--- config.mk ---
export PLATFORM = ihp-sg13g2
export DESIGN_NAME = quad_step_decoder
export DESIGN_NICKNAME = d
export VERILOG_FILES = /design/src/rtl/quad_step_decoder.sv
export SDC_FILE = /design/constraint.sdc
export NUM_CORES = 1
export LEC_CHECK = 0
export ABC_AREA = 1
export BUFFER_PORTS_ARGS = -buffer_cell sg13g2_buf_2
export CAP_MARGIN = 20
export CELL_PAD_IN_SITES_DETAIL_PLACEMENT = 1
export CELL_PAD_IN_SITES_GLOBAL_PLACEMENT = 2
export CORE_UTILIZATION = 36
export DETAILED_ROUTE_END_ITERATION = 7
export PLACE_DENSITY = 0.77
export SKIP_LAST_GASP = 1
export SLEW_MARGIN = 20
export SYNTH_ARGS = -nofsm -noshare
export SYNTH_HDL_FRONTEND = slang
export SYNTH_SLANG_ARGS = --single-unit
--- constraint.sdc ---
create_clock -name clk -period 1.45 [get_ports clk]
set_clock_uncertainty 0.1 [all_clocks]
set_input_delay 0.2175 -clock clk [delete_from_list [all_inputs] [get_ports clk]]
set_output_delay 0.2175 -clock clk [all_outputs]
set_load 0.01 [all_outputs]
--- src/rtl/quad_step_decoder.sv ---
// Rotary encoder front end: synchronizes and debounces both channels, then
// turns each debounced A rising edge into a step with direction and a wrapped position.
module quad_step_decoder #(
    parameter int unsigned DEB_CYCLES = 50000,
    parameter int unsigned POS_MOD    = 20
) (
    input  logic       clk,
    input  logic       rst,
    input  logic       sw,
    input  logic       dt,
    output logic       step,
    output logic       dir,
    output logic [4:0] pos,
    output logic       a_db,
    output logic       b_db
);

    localparam int unsigned CNT_W = 16;
    localparam int unsigned POS_W = 5;
    localparam logic [CNT_W-1:0] DEB_MAX = CNT_W'(DEB_CYCLES - 1);
    localparam logic [POS_W-1:0] POS_MAX = POS_W'(POS_MOD - 1);

    logic             sw_s1_q, sw_s1_d, sw_s2_q, sw_s2_d;
    logic             dt_s1_q, dt_s1_d, dt_s2_q, dt_s2_d;
    logic [CNT_W-1:0] cnt_a_q, cnt_a_d, cnt_b_q, cnt_b_d;
    logic             a_db_q, a_db_d, b_db_q, b_db_d;
    logic             a_prev_q, a_prev_d, b_prev_q, b_prev_d;
    logic             step_q, step_d, dir_q, dir_d;
    logic [POS_W-1:0] pos_q, pos_d;

    always_comb begin
        sw_s1_d  = sw;
        sw_s2_d  = sw_s1_q;
        dt_s1_d  = dt;
        dt_s2_d  = dt_s1_q;
        cnt_a_d  = cnt_a_q;
        cnt_b_d  = cnt_b_q;
        a_db_d   = a_db_q;
        b_db_d   = b_db_q;
        a_prev_d = a_db_q;
        b_prev_d = b_db_q;
        step_d   = 1'b0;
        dir_d    = dir_q;
        pos_d    = pos_q;

        // Debounce: accept a change only after DEB_CYCLES consecutive differing samples
        if (sw_s2_q == a_db_q) begin
            cnt_a_d = '0;
        end else if (cnt_a_q == DEB_MAX) begin
            a_db_d  = sw_s2_q;
            cnt_a_d = '0;
        end else begin
            cnt_a_d = cnt_a_q + CNT_W'(1);
        end

        if (dt_s2_q == b_db_q) begin
            cnt_b_d = '0;
        end else if (cnt_b_q == DEB_MAX) begin
            b_db_d  = dt_s2_q;
            cnt_b_d = '0;
        end else begin
            cnt_b_d = cnt_b_q + CNT_W'(1);
        end

        // b_prev_q is B as it was before the cycle A rose, so a simultaneous B change is ignored
        if (!a_prev_q && a_db_q) begin
            step_d = 1'b1;
            dir_d  = b_prev_q;
            if (b_prev_q) begin
                pos_d = (pos_q == POS_MAX) ? '0 : pos_q + POS_W'(1);
            end else begin
                pos_d = (pos_q == '0) ? POS_MAX : pos_q - POS_W'(1);
            end
        end
    end

    always_ff @(posedge clk or posedge rst) begin
        if (rst) begin
            sw_s1_q  <= 1'b0;
            sw_s2_q  <= 1'b0;
            dt_s1_q  <= 1'b0;
            dt_s2_q  <= 1'b0;
            cnt_a_q  <= '0;
            cnt_b_q  <= '0;
            a_db_q   <= 1'b0;
            b_db_q   <= 1'b0;
            a_prev_q <= 1'b0;
            b_prev_q <= 1'b0;
            step_q   <= 1'b0;
            dir_q    <= 1'b1;
            pos_q    <= '0;
        end else begin
            sw_s1_q  <= sw_s1_d;
            sw_s2_q  <= sw_s2_d;
            dt_s1_q  <= dt_s1_d;
            dt_s2_q  <= dt_s2_d;
            cnt_a_q  <= cnt_a_d;
            cnt_b_q  <= cnt_b_d;
            a_db_q   <= a_db_d;
            b_db_q   <= b_db_d;
            a_prev_q <= a_prev_d;
            b_prev_q <= b_prev_d;
            step_q   <= step_d;
            dir_q    <= dir_d;
            pos_q    <= pos_d;
        end
    end

    assign step = step_q;
    assign dir  = dir_q;
    assign pos  = pos_q;
    assign a_db = a_db_q;
    assign b_db = b_db_q;

endmodule

==> results.txt, run 1 <==
----------------------------------------------------
[Outcome]
  Outcome ... finished, final reports clean

[Timing]
  Final critical delay including setup and external delays ... roughly 1.4 ns
  Hold Vio Cnt, Final ... 0
  Max-fanout violation count ... 0
  Relative slew slack ... 0.914
  Actual slew at the worst max-slew pin ... 0.217 ns
  Worst hold slack ... approximately 0.10 ns
  Max Clock Freq ... about 0.70 GHz
  Unrepaired setup endpoints after global routing ... yes
  Final Slew Violations ... 0
  Period utilization ... 0.987
  Endpoints failing setup ... 0

[Route]
  Via density ... roughly 5.8
  Routed length on Metal3 ... between 2000 and 3000 um
  Remaining routing DRC violations ... 0
  Violation count after the first detailed-routing iteration ... 90
  Mean routed wirelength per cell ... 21.3 um
  Total routed wirelength ... 5850 um
  Metal2 layer wirelength in the final routing ... 3150 um
  Via total after detailed routing ... 1577
  Router iterations before antenna repair ... 4
  Post-route antenna net violation count ... 0
  Total length of routed Metal4 wires ... 0 um

[GRT]
  Grt peak-use layer ... Metal2
  Largest net degree at the start of global routing ... 9
  Global-route total usage across every layer ... 0.0458
  Metal3 layer usage reported by global route ... 0.0746
  First-pass GRT wire length ... a little over 10000 um
  Number of global-route vias before repair ... 1749
  GR Metal4 Demand/Resource ... 0
  Metal2 track demand over resource ... 0.113
  Number of antenna violations at the first check in global routing ... 0
  Total congestion overflow after global routing ... 0

[Worst setup path]
  Buffers & Inverters on Critical Path ... 0
  Most Frequent Cell on Critical Path ... nor3_2
  Levels on crit path ... 9
  Kind of critical path ... reg2reg
  CP Launch Type ... flop
  Internal reg-to-reg setup slack ... roughly 0.019 ns
  Slowest stage delay, CP ... 0.20 ns
  Data required time at the worst endpoint ... 1.45 ns
  Cell family with most CP delay ... simple AND/OR/NAND/NOR gates
  Setup crit end kind ... flop
  R2r worst-path depth ... 9
  CP Max Fanout ... 4
  Arr. time, crit path ... 1.43 ns
  RR Endpoint ... cnt_a_q[15]
  Cell with the largest stage delay on the worst path ... dfrbpq_2
  Cells along the critical path ... nand2_2, nor3_2, nand4_1, nor3_2, nand3_1, nor3_2, nand2_2, nand2b_2, nor2b_2
  Reg-to-reg startpoint ... cnt_a_q[0]

[Hold path]
  Class of the most critical hold timing path ... reg2reg
  Hold path cells ... 0
  End of the worst hold path ... dt_s2_q
  Hold path startpoint ... dt_s1_q

[Clock network]
  Number of sinks on the clock net ... 47
  Root Buffer ... buf_4
  Skew-Pair Late Insertion Delay ... approximately 0.23 ns
  CTS H-tree depth ... 3
  TritonCTS clock tree ... done
  CTS buffer count ... 9
  Clock-pin slew of the registers on the worst-case setup and hold paths ... 0.05 ns
  Buffer depth of the longest clock path ... 2

[Logic synthesis]
  FF+latch count, synth ... 47
  Area fraction in and, or, nand and nor cells after synthesis ... 0.280
  Mean Syn Cell Area ... 17.0 um^2
  Cell area after technology mapping ... 3850 um^2
  Count of yosys warnings during synthesis ... 1
  Seq/Total Area, Yosys ... 0.598
  Combinational family with the most area after synthesis ... simple AND/OR/NAND/NOR gates
  Mapped Nets ... 231
  Compound-cell area share of the yosys netlist ... 0.0424
  Share of the synthesized netlist area taken by xor and xnor gates ... 0.0189
  Unique masters post-synth ... 22
  Instance count of the mapped netlist ... 227
  Mux share of post-synthesis cell area ... 0.00943

[Placement]
  GPL Wtd Cong ... ~0.46
  Instance count after placement with tap cells included ... 254
  Number of input and output port buffers inserted ... 12
  Total placed instance area ... a little over 4000 um^2
  Placed wire-length estimate after detailed placement ... roughly 4300 um

[Floorplan]
  Initial core utilization ... 0.381
  Y dimension of the die ... roughly 140 um
  Inserted tap cell count ... 0
  Die ar. ... around 19000 um^2
  Standard-cell rows ... 26
  Top-Level Pins ... 13
  Die width ... 138 um
  Floorplan Core Area ... 10100 um^2

[Power and ir drop]
  Power density over the cells ... roughly 540 nW/um^2
  Peak ir drop on the vdd network ... 0.00494 V
  Pleak ... approximately 0.35 uW
  Final total power ... ~2300 uW

[Layout]
  Commonest non-fill, non-tap cells in the layout ... dfrbpq_1 (44), nor2_1 (39), inv_1 (37), nor3_1 (26), buf_1 (18)
  Number of diodes ... 0
  Most common cell after layout, fill and taps aside ... dfrbpq_1
  Total non-filler cell area in the finished layout ... 4330 um^2
  Fin nets ... 279
  Area Overhead vs Synth ... 12.4%
  Number of standard cells in the final layout excluding fillers ... 274
  Share of cells above drive strength 1 ... 0.161

[Job]
  Maximum capacitance violations ... 0

----------------------------------------------------
## routing by layer
metal   share of wire  vias up
Metal1              -      869
Metal2           0.54      706
Metal3           0.46        2
Metal5              0        -
Metal4              0        0
## stage by stage
stage	util	setup TNS (ns)	worst slack, ns
final	0.429	0	0.0186
after detailed placement	0.405	0	0.0386
after CTS	0.422	0	0.00759
after floorplan	-	0	0.0753
after global routing	0.429	-0.292	-0.0956
after global placement	0.405	0	0.0925
## how the worst max path moves through the flow
stage	endpoint	startpoint
6_report	cnt_a_q[15]	cnt_a_q[0]
5_1_grt	cnt_a_q[14]	cnt_a_q[0]
4_1_cts	cnt_a_q[15]	cnt_a_q[0]
3_5_place_dp	cnt_a_q[15]	cnt_a_q[0]
3_3_place_gp	cnt_a_q[15]	cnt_a_q[0]
2_1_floorplan	cnt_a_q[15]	cnt_a_q[0]
## kinds of logic after synthesis
kind of cell | count (synthesis)
buffers and inverters | 36
muxes | 2
DFF | 47
and+or+nand+nor | 120
AOI/OAI and AO/OA | 17
xor gates and xnor gates | 5
## power breakdown
group          internal [uW]  switching, uW
combinational           18.7           35.1
clock                    231            285
sequential              1760           6.21
## worst register-to-register path, delay by kind of cell, from the launching register on
| kind | cells | stage delay [ns] |
|---|---|---|
| DFF | 1 | 0.20 |
| and+or+nand+nor | 9 | 1.01 |
## final cells by class
type | instances | area [um^2]
Clock inverter | 1 | 5.44
Timing Repair Buffer | 37 | 332
Fill cell | 703 | 5770
Multi-Input combinational cell | 144 | 1360
Clock buffer | 9 | 131
Inverter | 36 | 196
Sequential cell | 47 | 2310
## synth_stat cells
| cell | n | share of area |
|---|---|---|
| dfrbpq_1 | 47 | 0.60 |
| nor2b_2 | 2 | 0.0066 |
| o21ai_1 | 11 | 0.026 |
| nand3_1 | 10 | 0.024 |
| nor3_2 | 6 | 0.025 |
| a22oi_1 | 1 | 0.0028 |
| nand3b_1 | 2 | 0.0066 |
| a21o_1 | 2 | 0.0066 |
| nor2_1 | 40 | 0.075 |
| a21oi_1 | 3 | 0.0071 |
| nand2b_2 | 2 | 0.0075 |
| xnor2_1 | 2 | 0.0075 |
| mux2_1 | 2 | 0.0094 |
| xor2_1 | 3 | 0.011 |
| nand4_1 | 6 | 0.017 |
| nand2_2 | 4 | 0.011 |
| nor2b_1 | 3 | 0.0071 |
| nor3_1 | 26 | 0.061 |
| and2_1 | 2 | 0.0047 |
| nand2_1 | 15 | 0.028 |
| inv_1 | 36 | 0.051 |
| nor4_1 | 2 | 0.0057 |
## state kept, by name, summed over array words and instances, names as in the netlist
signal,cells
b_db,1
dt_s1_q,1
sw_s1_q,1
b_prev_q,1
dir,1
a_db,1
a_prev_q,1
cnt_a_q,16
cnt_b_q,16
sw_s2_q,1
dt_s2_q,1
step,1
pos,5
## repair_timing
item                                    CTS  global route
endpoints found under the hold margin     2             0
gates resized for setup                   0             4
endpoints found under the setup margin    0             5
setup buffers                             0             9
hold buffers                              2             0
Note: power is estimated with default switching activity, not from simulation.
==> run 2, diff against run 1 <==
--- a/config.mk
+++ b/config.mk
@@ -10,9 +10,11 @@
 export CAP_MARGIN = 20
 export CELL_PAD_IN_SITES_DETAIL_PLACEMENT = 1
 export CELL_PAD_IN_SITES_GLOBAL_PLACEMENT = 2
-export CORE_UTILIZATION = 36
+export CORE_ASPECT_RATIO = 1.5
+export CORE_UTILIZATION = 40
 export DETAILED_ROUTE_END_ITERATION = 7
-export PLACE_DENSITY = 0.77
+export GPL_TIMING_DRIVEN = 1
+export PLACE_DENSITY = 0.81
 export SKIP_LAST_GASP = 1
 export SLEW_MARGIN = 20
 export SYNTH_ARGS = -nofsm -noshare
==> constraint.sdc (replaced) <==
create_clock -name clk -period 1.35 [get_ports clk]
set_clock_uncertainty 0.1 [all_clocks]
set_input_delay 0.2025 -clock clk [delete_from_list [all_inputs] [get_ports clk]]
set_output_delay 0.2025 -clock clk [all_outputs]
set_load 0.01 [all_outputs]
==> results.txt, run 2 (synthesis gave the netlist of run 1 again) <==
----------------------------------------------------
[Job]
  Maximum capacitance violations ... 0 (unchanged)

[Layout]
  Fin nets ... 287 (was 279)
  Most common cell after layout, fill and taps aside ... dfrbpq_1 (unchanged)
  # fillers ... 655 (was 703)
  Number of diodes ... 0 (unchanged)
  Share of cells above drive strength 1 ... 0.206 (was 0.161)
  Area Overhead vs Synth ... 15.2% (was 12.4%)
  Final core area utilization ... 0.475 (was 0.429)
  Commonest non-fill, non-tap cells in the layout ... dfrbpq_1 (42), inv_1 (35), nor2_1 (34), buf_1 (25), nor3_1 (22) (was dfrbpq_1 (44), nor2_1 (39), inv_1 (37), nor3_1 (26), buf_1 (18))

[Worst setup path]
  Reg-to-reg startpoint ... cnt_a_q[0] (unchanged)
  CP Max Fanout ... 4 (unchanged)
  CP Launch Type ... flop (unchanged)
  Arr. time, crit path ... 1.41 ns (was 1.43 ns)
  Cells along the critical path ... nand2_2, nor3_2, nand4_1, nor3_2, nand3_1, nor3_2, nand2_2, nand2b_2, nor2b_2 (unchanged)
  Most Frequent Cell on Critical Path ... nor3_2 (unchanged)
  Levels on crit path ... 9 (unchanged)
  RR Endpoint ... cnt_a_q[15] (unchanged)
  Kind of critical path ... reg2reg (unchanged)
  Setup crit end kind ... flop (unchanged)
  Cell family with most CP delay ... simple AND/OR/NAND/NOR gates (unchanged)
  Slowest stage delay, CP ... 0.20 ns (about the same)
  Internal reg-to-reg setup slack ... -0.04 ns (was 0.02 ns)
  Cell with the largest stage delay on the worst path ... dfrbpq_2 (unchanged)
  Data required time at the worst endpoint ... 1.36 ns (was 1.45 ns)
  R2r worst-path depth ... 9 (unchanged)
  Buffers & Inverters on Critical Path ... 0 (unchanged)

[Timing]
  Final Slew Violations ... 0 (unchanged)
  Max-fanout violation count ... 0 (unchanged)
  Hold Vio Cnt, Final ... 0 (unchanged)
  Final critical delay including setup and external delays ... 1.39 ns (was 1.43 ns)
  Relative slew slack ... 0.930 (was 0.914)
  Aggregate negative setup slack ... -0.0780 ns (was 0 ns)
  Endpoints failing setup ... 3 (was 0)
  Actual slew at the worst max-slew pin ... 0.175 ns (was 0.217 ns)
  Period utilization ... 1.03 (was 0.987)
  Max Clock Freq ... 0.717 GHz (was 0.699 GHz)
  Unrepaired setup endpoints after global routing ... yes (unchanged)
  Worst-case setup margin in the final layout ... -0.0449 ns (was 0.0186 ns)

[Hold path]
  Hold path startpoint ... dt_s1_q (unchanged)
  Hold path cells ... 0 (unchanged)
  End of the worst hold path ... dt_s2_q (unchanged)
  Class of the most critical hold timing path ... reg2reg (unchanged)

[Route]
  Via total after detailed routing ... 1619 (was 1577)
  Violation count after the first detailed-routing iteration ... 77 (was 90)
  Via density ... 5.74 (was 5.76)
  Metal2 layer wirelength in the final routing ... 3950 um (was 3150 um)
  Routed length on Metal3 ... 2370 um (was 2700 um)
  Router iterations before antenna repair ... 4 (unchanged)
  Total length of routed Metal4 wires ... 65 um (was 0 um)
  Total routed wirelength ... 6390 um (was 5850 um)
  Post-route antenna net violation count ... 0 (unchanged)
  Mean routed wirelength per cell ... 22.6 um (was 21.3 um)
  Remaining routing DRC violations ... 0 (unchanged)

[Outcome]
  Violated checks ... negative setup slack
  Outcome ... finished with violations (was finished, final reports clean)

[Floorplan]
  Top-Level Pins ... 13 (unchanged)
  Floorplan Core Area ... 9340 um^2 (was 10100 um^2)
  Die ar. ... 17900 um^2 (was 19200 um^2)
  Y dimension of the die ... 155 um (was 138 um)
  Initial core utilization ... 0.412 (was 0.381)
  Standard-cell rows ... 31 (was 26)
  Die width ... 115 um (was 138 um)
  Inserted tap cell count ... 0 (unchanged)

[Clock network]
  Skew-Pair Late Insertion Delay ... 0.23 ns (about the same)
  TritonCTS clock tree ... done (unchanged)
  CTS H-tree depth ... 3 (unchanged)
  Buffer depth of the longest clock path ... 2 (unchanged)
  CTS buffer count ... 9 (unchanged)
  Root Buffer ... buf_4 (unchanged)
  Clock-pin slew of the registers on the worst-case setup and hold paths ... 0.05 ns (about the same)
  Number of sinks on the clock net ... 47 (unchanged)

[GRT]
  Total congestion overflow after global routing ... 0 (unchanged)
  First-pass GRT wire length ... 10200 um (about the same)
  Largest net degree at the start of global routing ... 9 (unchanged)
  Global-route total usage across every layer ... 0.0516 (was 0.0458)
  Number of antenna violations at the first check in global routing ... 0 (unchanged)
  Number of global-route vias before repair ... 1728 (was 1749)

[Power and ir drop]
  Peak ir drop on the vdd network ... 0.00718 V (was 0.00494 V)
  Power density over the cells ... 564 nW/um^2 (was 540 nW/um^2)
  Pleak ... 0.297 uW (was 0.351 uW)
  Final total power ... 2500 uW (was 2340 uW)

[Placement]
  Placed wire-length estimate after detailed placement ... 4730 um (was 4350 um)
  Number of input and output port buffers inserted ... 12 (unchanged)
  GPL Wtd Cong ... 0.466 (was 0.461)
  Pre-CTS setup slack ... -0.00820 ns (was 0.0386 ns)

----------------------------------------------------
## run 2: changes by cell type in the layout (fill, tap and decap cells not counted), sizes merged
cell,before,now
buf,44,52
## run 2: area by class of cell
class	count	area, um^2	share of cell area
Clock buffer	9	131	0.0294
Sequential cell	47	2310	0.521
Clock inverter	1	5.44	0.00123
Multi-Input combinational cell	144	1400	0.316
Inverter	36	203	0.0458
Timing Repair Buffer	45	383	0.0863
## run 2: report_power, final
| part | total [uW] | switching, uW | internal (uW) |
|---|---|---|---|
| Combinational | 61.7 | 40.1 | 21.6 |
| Clock | 537 | 290 | 247 |
| Sequential | 1900 | 6.18 | 1900 |
## run 2: what timing repair did
| item | 4_1_cts | 5_1_grt |
|---|---|---|
| hold buffers | 2 | 0 |
| endpoints found under the setup margin | 2 | 10 |
| setup buffers | 1 | 11 |
| gates resized for setup | 0 | 20 |
| hold endpoints to repair | 2 | 0 |
| pin swaps | 0 | 7 |
## run 2: worst max-delay path by stage
stage | start | endpoint | slack [ns]
floorplan | cnt_a_q[0] | cnt_a_q[15] | -0.02
global placement | cnt_b_q[0] | cnt_b_q[15] | 0.05
detailed placement | cnt_b_q[0] | cnt_b_q[15] | -0.008
CTS | cnt_b_q[0] | cnt_b_q[15] | -0.02
global route | cnt_a_q[0] | cnt_a_q[15] | -0.12
finish | cnt_a_q[0] | cnt_a_q[15] | -0.04
## run 2: metrics by stage
step,area (um^2),hold slack (ns),instances
5_1_grt,4440,0.102,282
2_1_floorplan,3850,0.0836,227
3_5_place_dp,4120,0.0856,259
6_report,4440,0.0967,282
4_1_cts,4290,0.0974,272
3_3_place_gp,4120,0.0859,259
## run 2: worst reg2reg max path, stage by stage (launching register included)
cell	delay, ns
dfrbpq_2	0.20
nand2_2	0.07
nor3_2	0.08
nand4_1	0.17
nor3_2	0.14
nand3_1	0.14
nor3_2	0.17
nand2_2	0.09
nand2b_2	0.03
nor2b_2	0.09
## run 2: metal layers
layer,global-route usage,vias to the layer above,part of all wire
Metal1,-,893,-
Metal2,0.140,715,0.62
Metal5,0,-,0
Metal3,0.0728,11,0.37
Metal4,0,0,0.010
==> run 3, diff against run 2 <==
--- a/config.mk
+++ b/config.mk
@@ -8,13 +8,13 @@
 export ABC_AREA = 1
 export BUFFER_PORTS_ARGS = -buffer_cell sg13g2_buf_2
 export CAP_MARGIN = 20
-export CELL_PAD_IN_SITES_DETAIL_PLACEMENT = 1
-export CELL_PAD_IN_SITES_GLOBAL_PLACEMENT = 2
+export CELL_PAD_IN_SITES_DETAIL_PLACEMENT = 0
+export CELL_PAD_IN_SITES_GLOBAL_PLACEMENT = 1
 export CORE_ASPECT_RATIO = 1.5
-export CORE_UTILIZATION = 40
+export CORE_UTILIZATION = 48
 export DETAILED_ROUTE_END_ITERATION = 7
 export GPL_TIMING_DRIVEN = 1
-export PLACE_DENSITY = 0.81
+export PLACE_DENSITY = 0.82
 export SKIP_LAST_GASP = 1
 export SLEW_MARGIN = 20
 export SYNTH_ARGS = -nofsm -noshare
==> results.txt, run 3 (synthesis gave the netlist of run 1 again) <==
----------------------------------------------------
[Outcome]
  Outcome ... finished with violations (unchanged)
  Violated checks ... negative setup slack (unchanged)

[Route]
  Total routed wirelength ... 5370 um (was 6390 um)
  Post-route antenna net violation count ... 0 (unchanged)
  Router iterations before antenna repair ... 4 (unchanged)
  Via density ... 5.68 (was 5.74)
  Mean routed wirelength per cell ... 19.2 um (was 22.6 um)
  Violation count after the first detailed-routing iteration ... 122 (was 77)
  Remaining routing DRC violations ... 0 (unchanged)
  Via total after detailed routing ... 1589 (was 1619)

[Layout]
  Most common cell after layout, fill and taps aside ... dfrbpq_1 (unchanged)
  Final core area utilization ... 0.576 (was 0.475)
  # fillers ... 433 (was 655)
  Commonest non-fill, non-tap cells in the layout ... dfrbpq_1 (41), nor2_1 (35), inv_1 (34), buf_1 (25), nor3_1 (23) (was dfrbpq_1 (42), inv_1 (35), nor2_1 (34), buf_1 (25), nor3_1 (22))
  Share of cells above drive strength 1 ... 0.200 (was 0.206)
  Area Overhead vs Synth ... 14.7% (was 15.2%)
  Total non-filler cell area in the finished layout ... 4420 um^2 (was 4440 um^2)
  Number of standard cells in the final layout excluding fillers ... 280 (was 282)
  Number of diodes ... 0 (unchanged)
  Fin nets ... 285 (was 287)

[Clock network]
  CTS buffer count ... 9 (unchanged)
  Buffer depth of the longest clock path ... 2 (unchanged)
  TritonCTS clock tree ... done (unchanged)
  CTS H-tree depth ... 3 (unchanged)
  Clock-pin slew of the registers on the worst-case setup and hold paths ... 0.05 ns (about the same)
  Number of sinks on the clock net ... 47 (unchanged)
  Skew-Pair Late Insertion Delay ... 0.22 ns (was 0.23 ns)
  Root Buffer ... buf_4 (unchanged)

[Worst setup path]
  R2r worst-path depth ... 9 (unchanged)
  RR Endpoint ... cnt_a_q[15] (unchanged)
  Arr. time, crit path ... 1.40 ns (was 1.41 ns)
  Kind of critical path ... reg2reg (unchanged)
  Internal reg-to-reg setup slack ... -0.04 ns (about the same)
  CP Launch Type ... flop (unchanged)
  CP Max Fanout ... 4 (unchanged)
  Reg-to-reg startpoint ... cnt_a_q[0] (unchanged)
  Data required time at the worst endpoint ... 1.36 ns (about the same)
  Setup crit end kind ... flop (unchanged)

[Timing]
  Unrepaired setup endpoints after global routing ... yes (unchanged)
  Final Slew Violations ... 0 (unchanged)
  Worst-case setup margin in the final layout ... -0.0402 ns (was -0.0449 ns)
  Aggregate negative setup slack ... -0.0650 ns (was -0.0780 ns)
  Max Clock Freq ... 0.719 GHz (was 0.717 GHz)
  Actual slew at the worst max-slew pin ... 0.231 ns (was 0.175 ns)
  Final critical delay including setup and external delays ... 1.39 ns (about the same)
  Max-fanout violation count ... 0 (unchanged)
  Relative slew slack ... 0.908 (was 0.930)
  Period utilization ... 1.03 (about the same)
  Hold Vio Cnt, Final ... 0 (unchanged)
  Endpoints failing setup ... 3 (unchanged)

[Placement]
  Total placed instance area ... 4110 um^2 (was 4120 um^2)
  Instance count after placement with tap cells included ... 257 (was 259)
  Number of input and output port buffers inserted ... 12 (unchanged)
  Placed wire-length estimate after detailed placement ... 3940 um (was 4730 um)
  GPL Wtd Cong ... 0.455 (was 0.466)

[GRT]
  Global-route total usage across every layer ... 0.0525 (was 0.0516)
  First-pass GRT wire length ... 9340 um (was 10200 um)
  Number of global-route vias before repair ... 1614 (was 1728)
  Largest net degree at the start of global routing ... 9 (unchanged)
  Total congestion overflow after global routing ... 0 (unchanged)
  Number of antenna violations at the first check in global routing ... 0 (unchanged)

[Power and ir drop]
  Power density over the cells ... 564 nW/um^2 (about the same)
  Peak ir drop on the vdd network ... 0.00670 V (was 0.00718 V)
  Pleak ... 0.218 uW (was 0.297 uW)

[Job]
  Maximum capacitance violations ... 0 (unchanged)

[Floorplan]
  Die width ... 108 um (was 115 um)
  Floorplan Core Area ... 7670 um^2 (was 9340 um^2)
  Initial core utilization ... 0.502 (was 0.412)
  Top-Level Pins ... 13 (unchanged)
  Die ar. ... 15600 um^2 (was 17900 um^2)
  Standard-cell rows ... 28 (was 31)
  Inserted tap cell count ... 0 (unchanged)
  Y dimension of the die ... 145 um (was 155 um)

[Hold path]
  End of the worst hold path ... dt_s2_q (unchanged)
  Hold path startpoint ... dt_s1_q (unchanged)
  Class of the most critical hold timing path ... reg2reg (unchanged)
  Hold path cells ... 0 (unchanged)

----------------------------------------------------
==> run 3: cell count changes in the layout (fill, tap and decap cells not counted), sizes merged <==
cell  before  now
buf       52   50
==> run 3: worst max-delay path, stage by stage (launching register included) <==
cell and delay, ns:
dfrbpq_2 0.20, nand2_2 0.06, nor3_2 0.11, nand4_1 0.17, nor3_2 0.11, nand3_1 0.14, nor3_2 0.17, nand2_2 0.08
nand2b_2 0.03, nor2b_2 0.09
==> run 3: worst max path at each step <==
stage	startpoint	end	cells past startpoint	slack, ns
5_1_grt	cnt_a_q[2]	cnt_a_q[15]	9	-0.13
3_5_place_dp	cnt_a_q[0]	cnt_a_q[15]	9	0.01
6_report	cnt_a_q[0]	cnt_a_q[15]	9	-0.04
4_1_cts	cnt_a_q[0]	cnt_a_q[15]	9	-0.002
2_1_floorplan	cnt_a_q[0]	cnt_a_q[15]	9	-0.02
3_3_place_gp	cnt_a_q[0]	cnt_a_q[15]	9	0.07
==> run 3: timing repair <==
action / CTS / global route
endpoints found under the hold margin: 2 / 0
hold buffers: 2 / 0
pin swaps: 0 / 5
endpoints found under the setup margin: 1 / 10
gates resized for setup: 0 / 19
setup buffers: 0 / 11
gates cloned: 0 / 0
==> run 3: area by class of cell <==
| type | instances | area [um^2] | share of cell area |
|---|---|---|---|
| clock inverters | 1 | 5.44 | 0.00123 |
| multi-input cells | 144 | 1390 | 0.315 |
| inverters | 36 | 201 | 0.0456 |
| repair buffers | 43 | 374 | 0.0846 |
| flip-flops and latches | 47 | 2310 | 0.524 |
| clock buffers | 9 | 131 | 0.0296 |
==> run 3: per-layer routing <==
layer / vias up / wire (um) / track usage / part of all wire
Metal3: 10 / 2090 / 0.0748 / 0.39
Metal1: 895 / - / - / -
Metal4: 0 / 96 / 0 / 0.018
Metal5: - / 0 / 0 / 0
Metal2: 684 / 3190 / 0.145 / 0.59
==> run 3: power breakdown <==
part	switching, uW	internal [uW]
clock network	283	247
logic	38.7	21.8
registers	6.26	1900
total	328	2160
==> run 3: through the flow <==
stage	power, uW	worst slack [ns]	hold slack [ns]
after floorplan	1950	-0.0247	0.0836
after global placement	1970	0.0676	0.0847
after detailed placement	1980	0.0131	0.0869
after CTS	2510	-0.00179	0.0994
after global routing	2570	-0.134	0.103
final	2490	-0.0402	0.0972
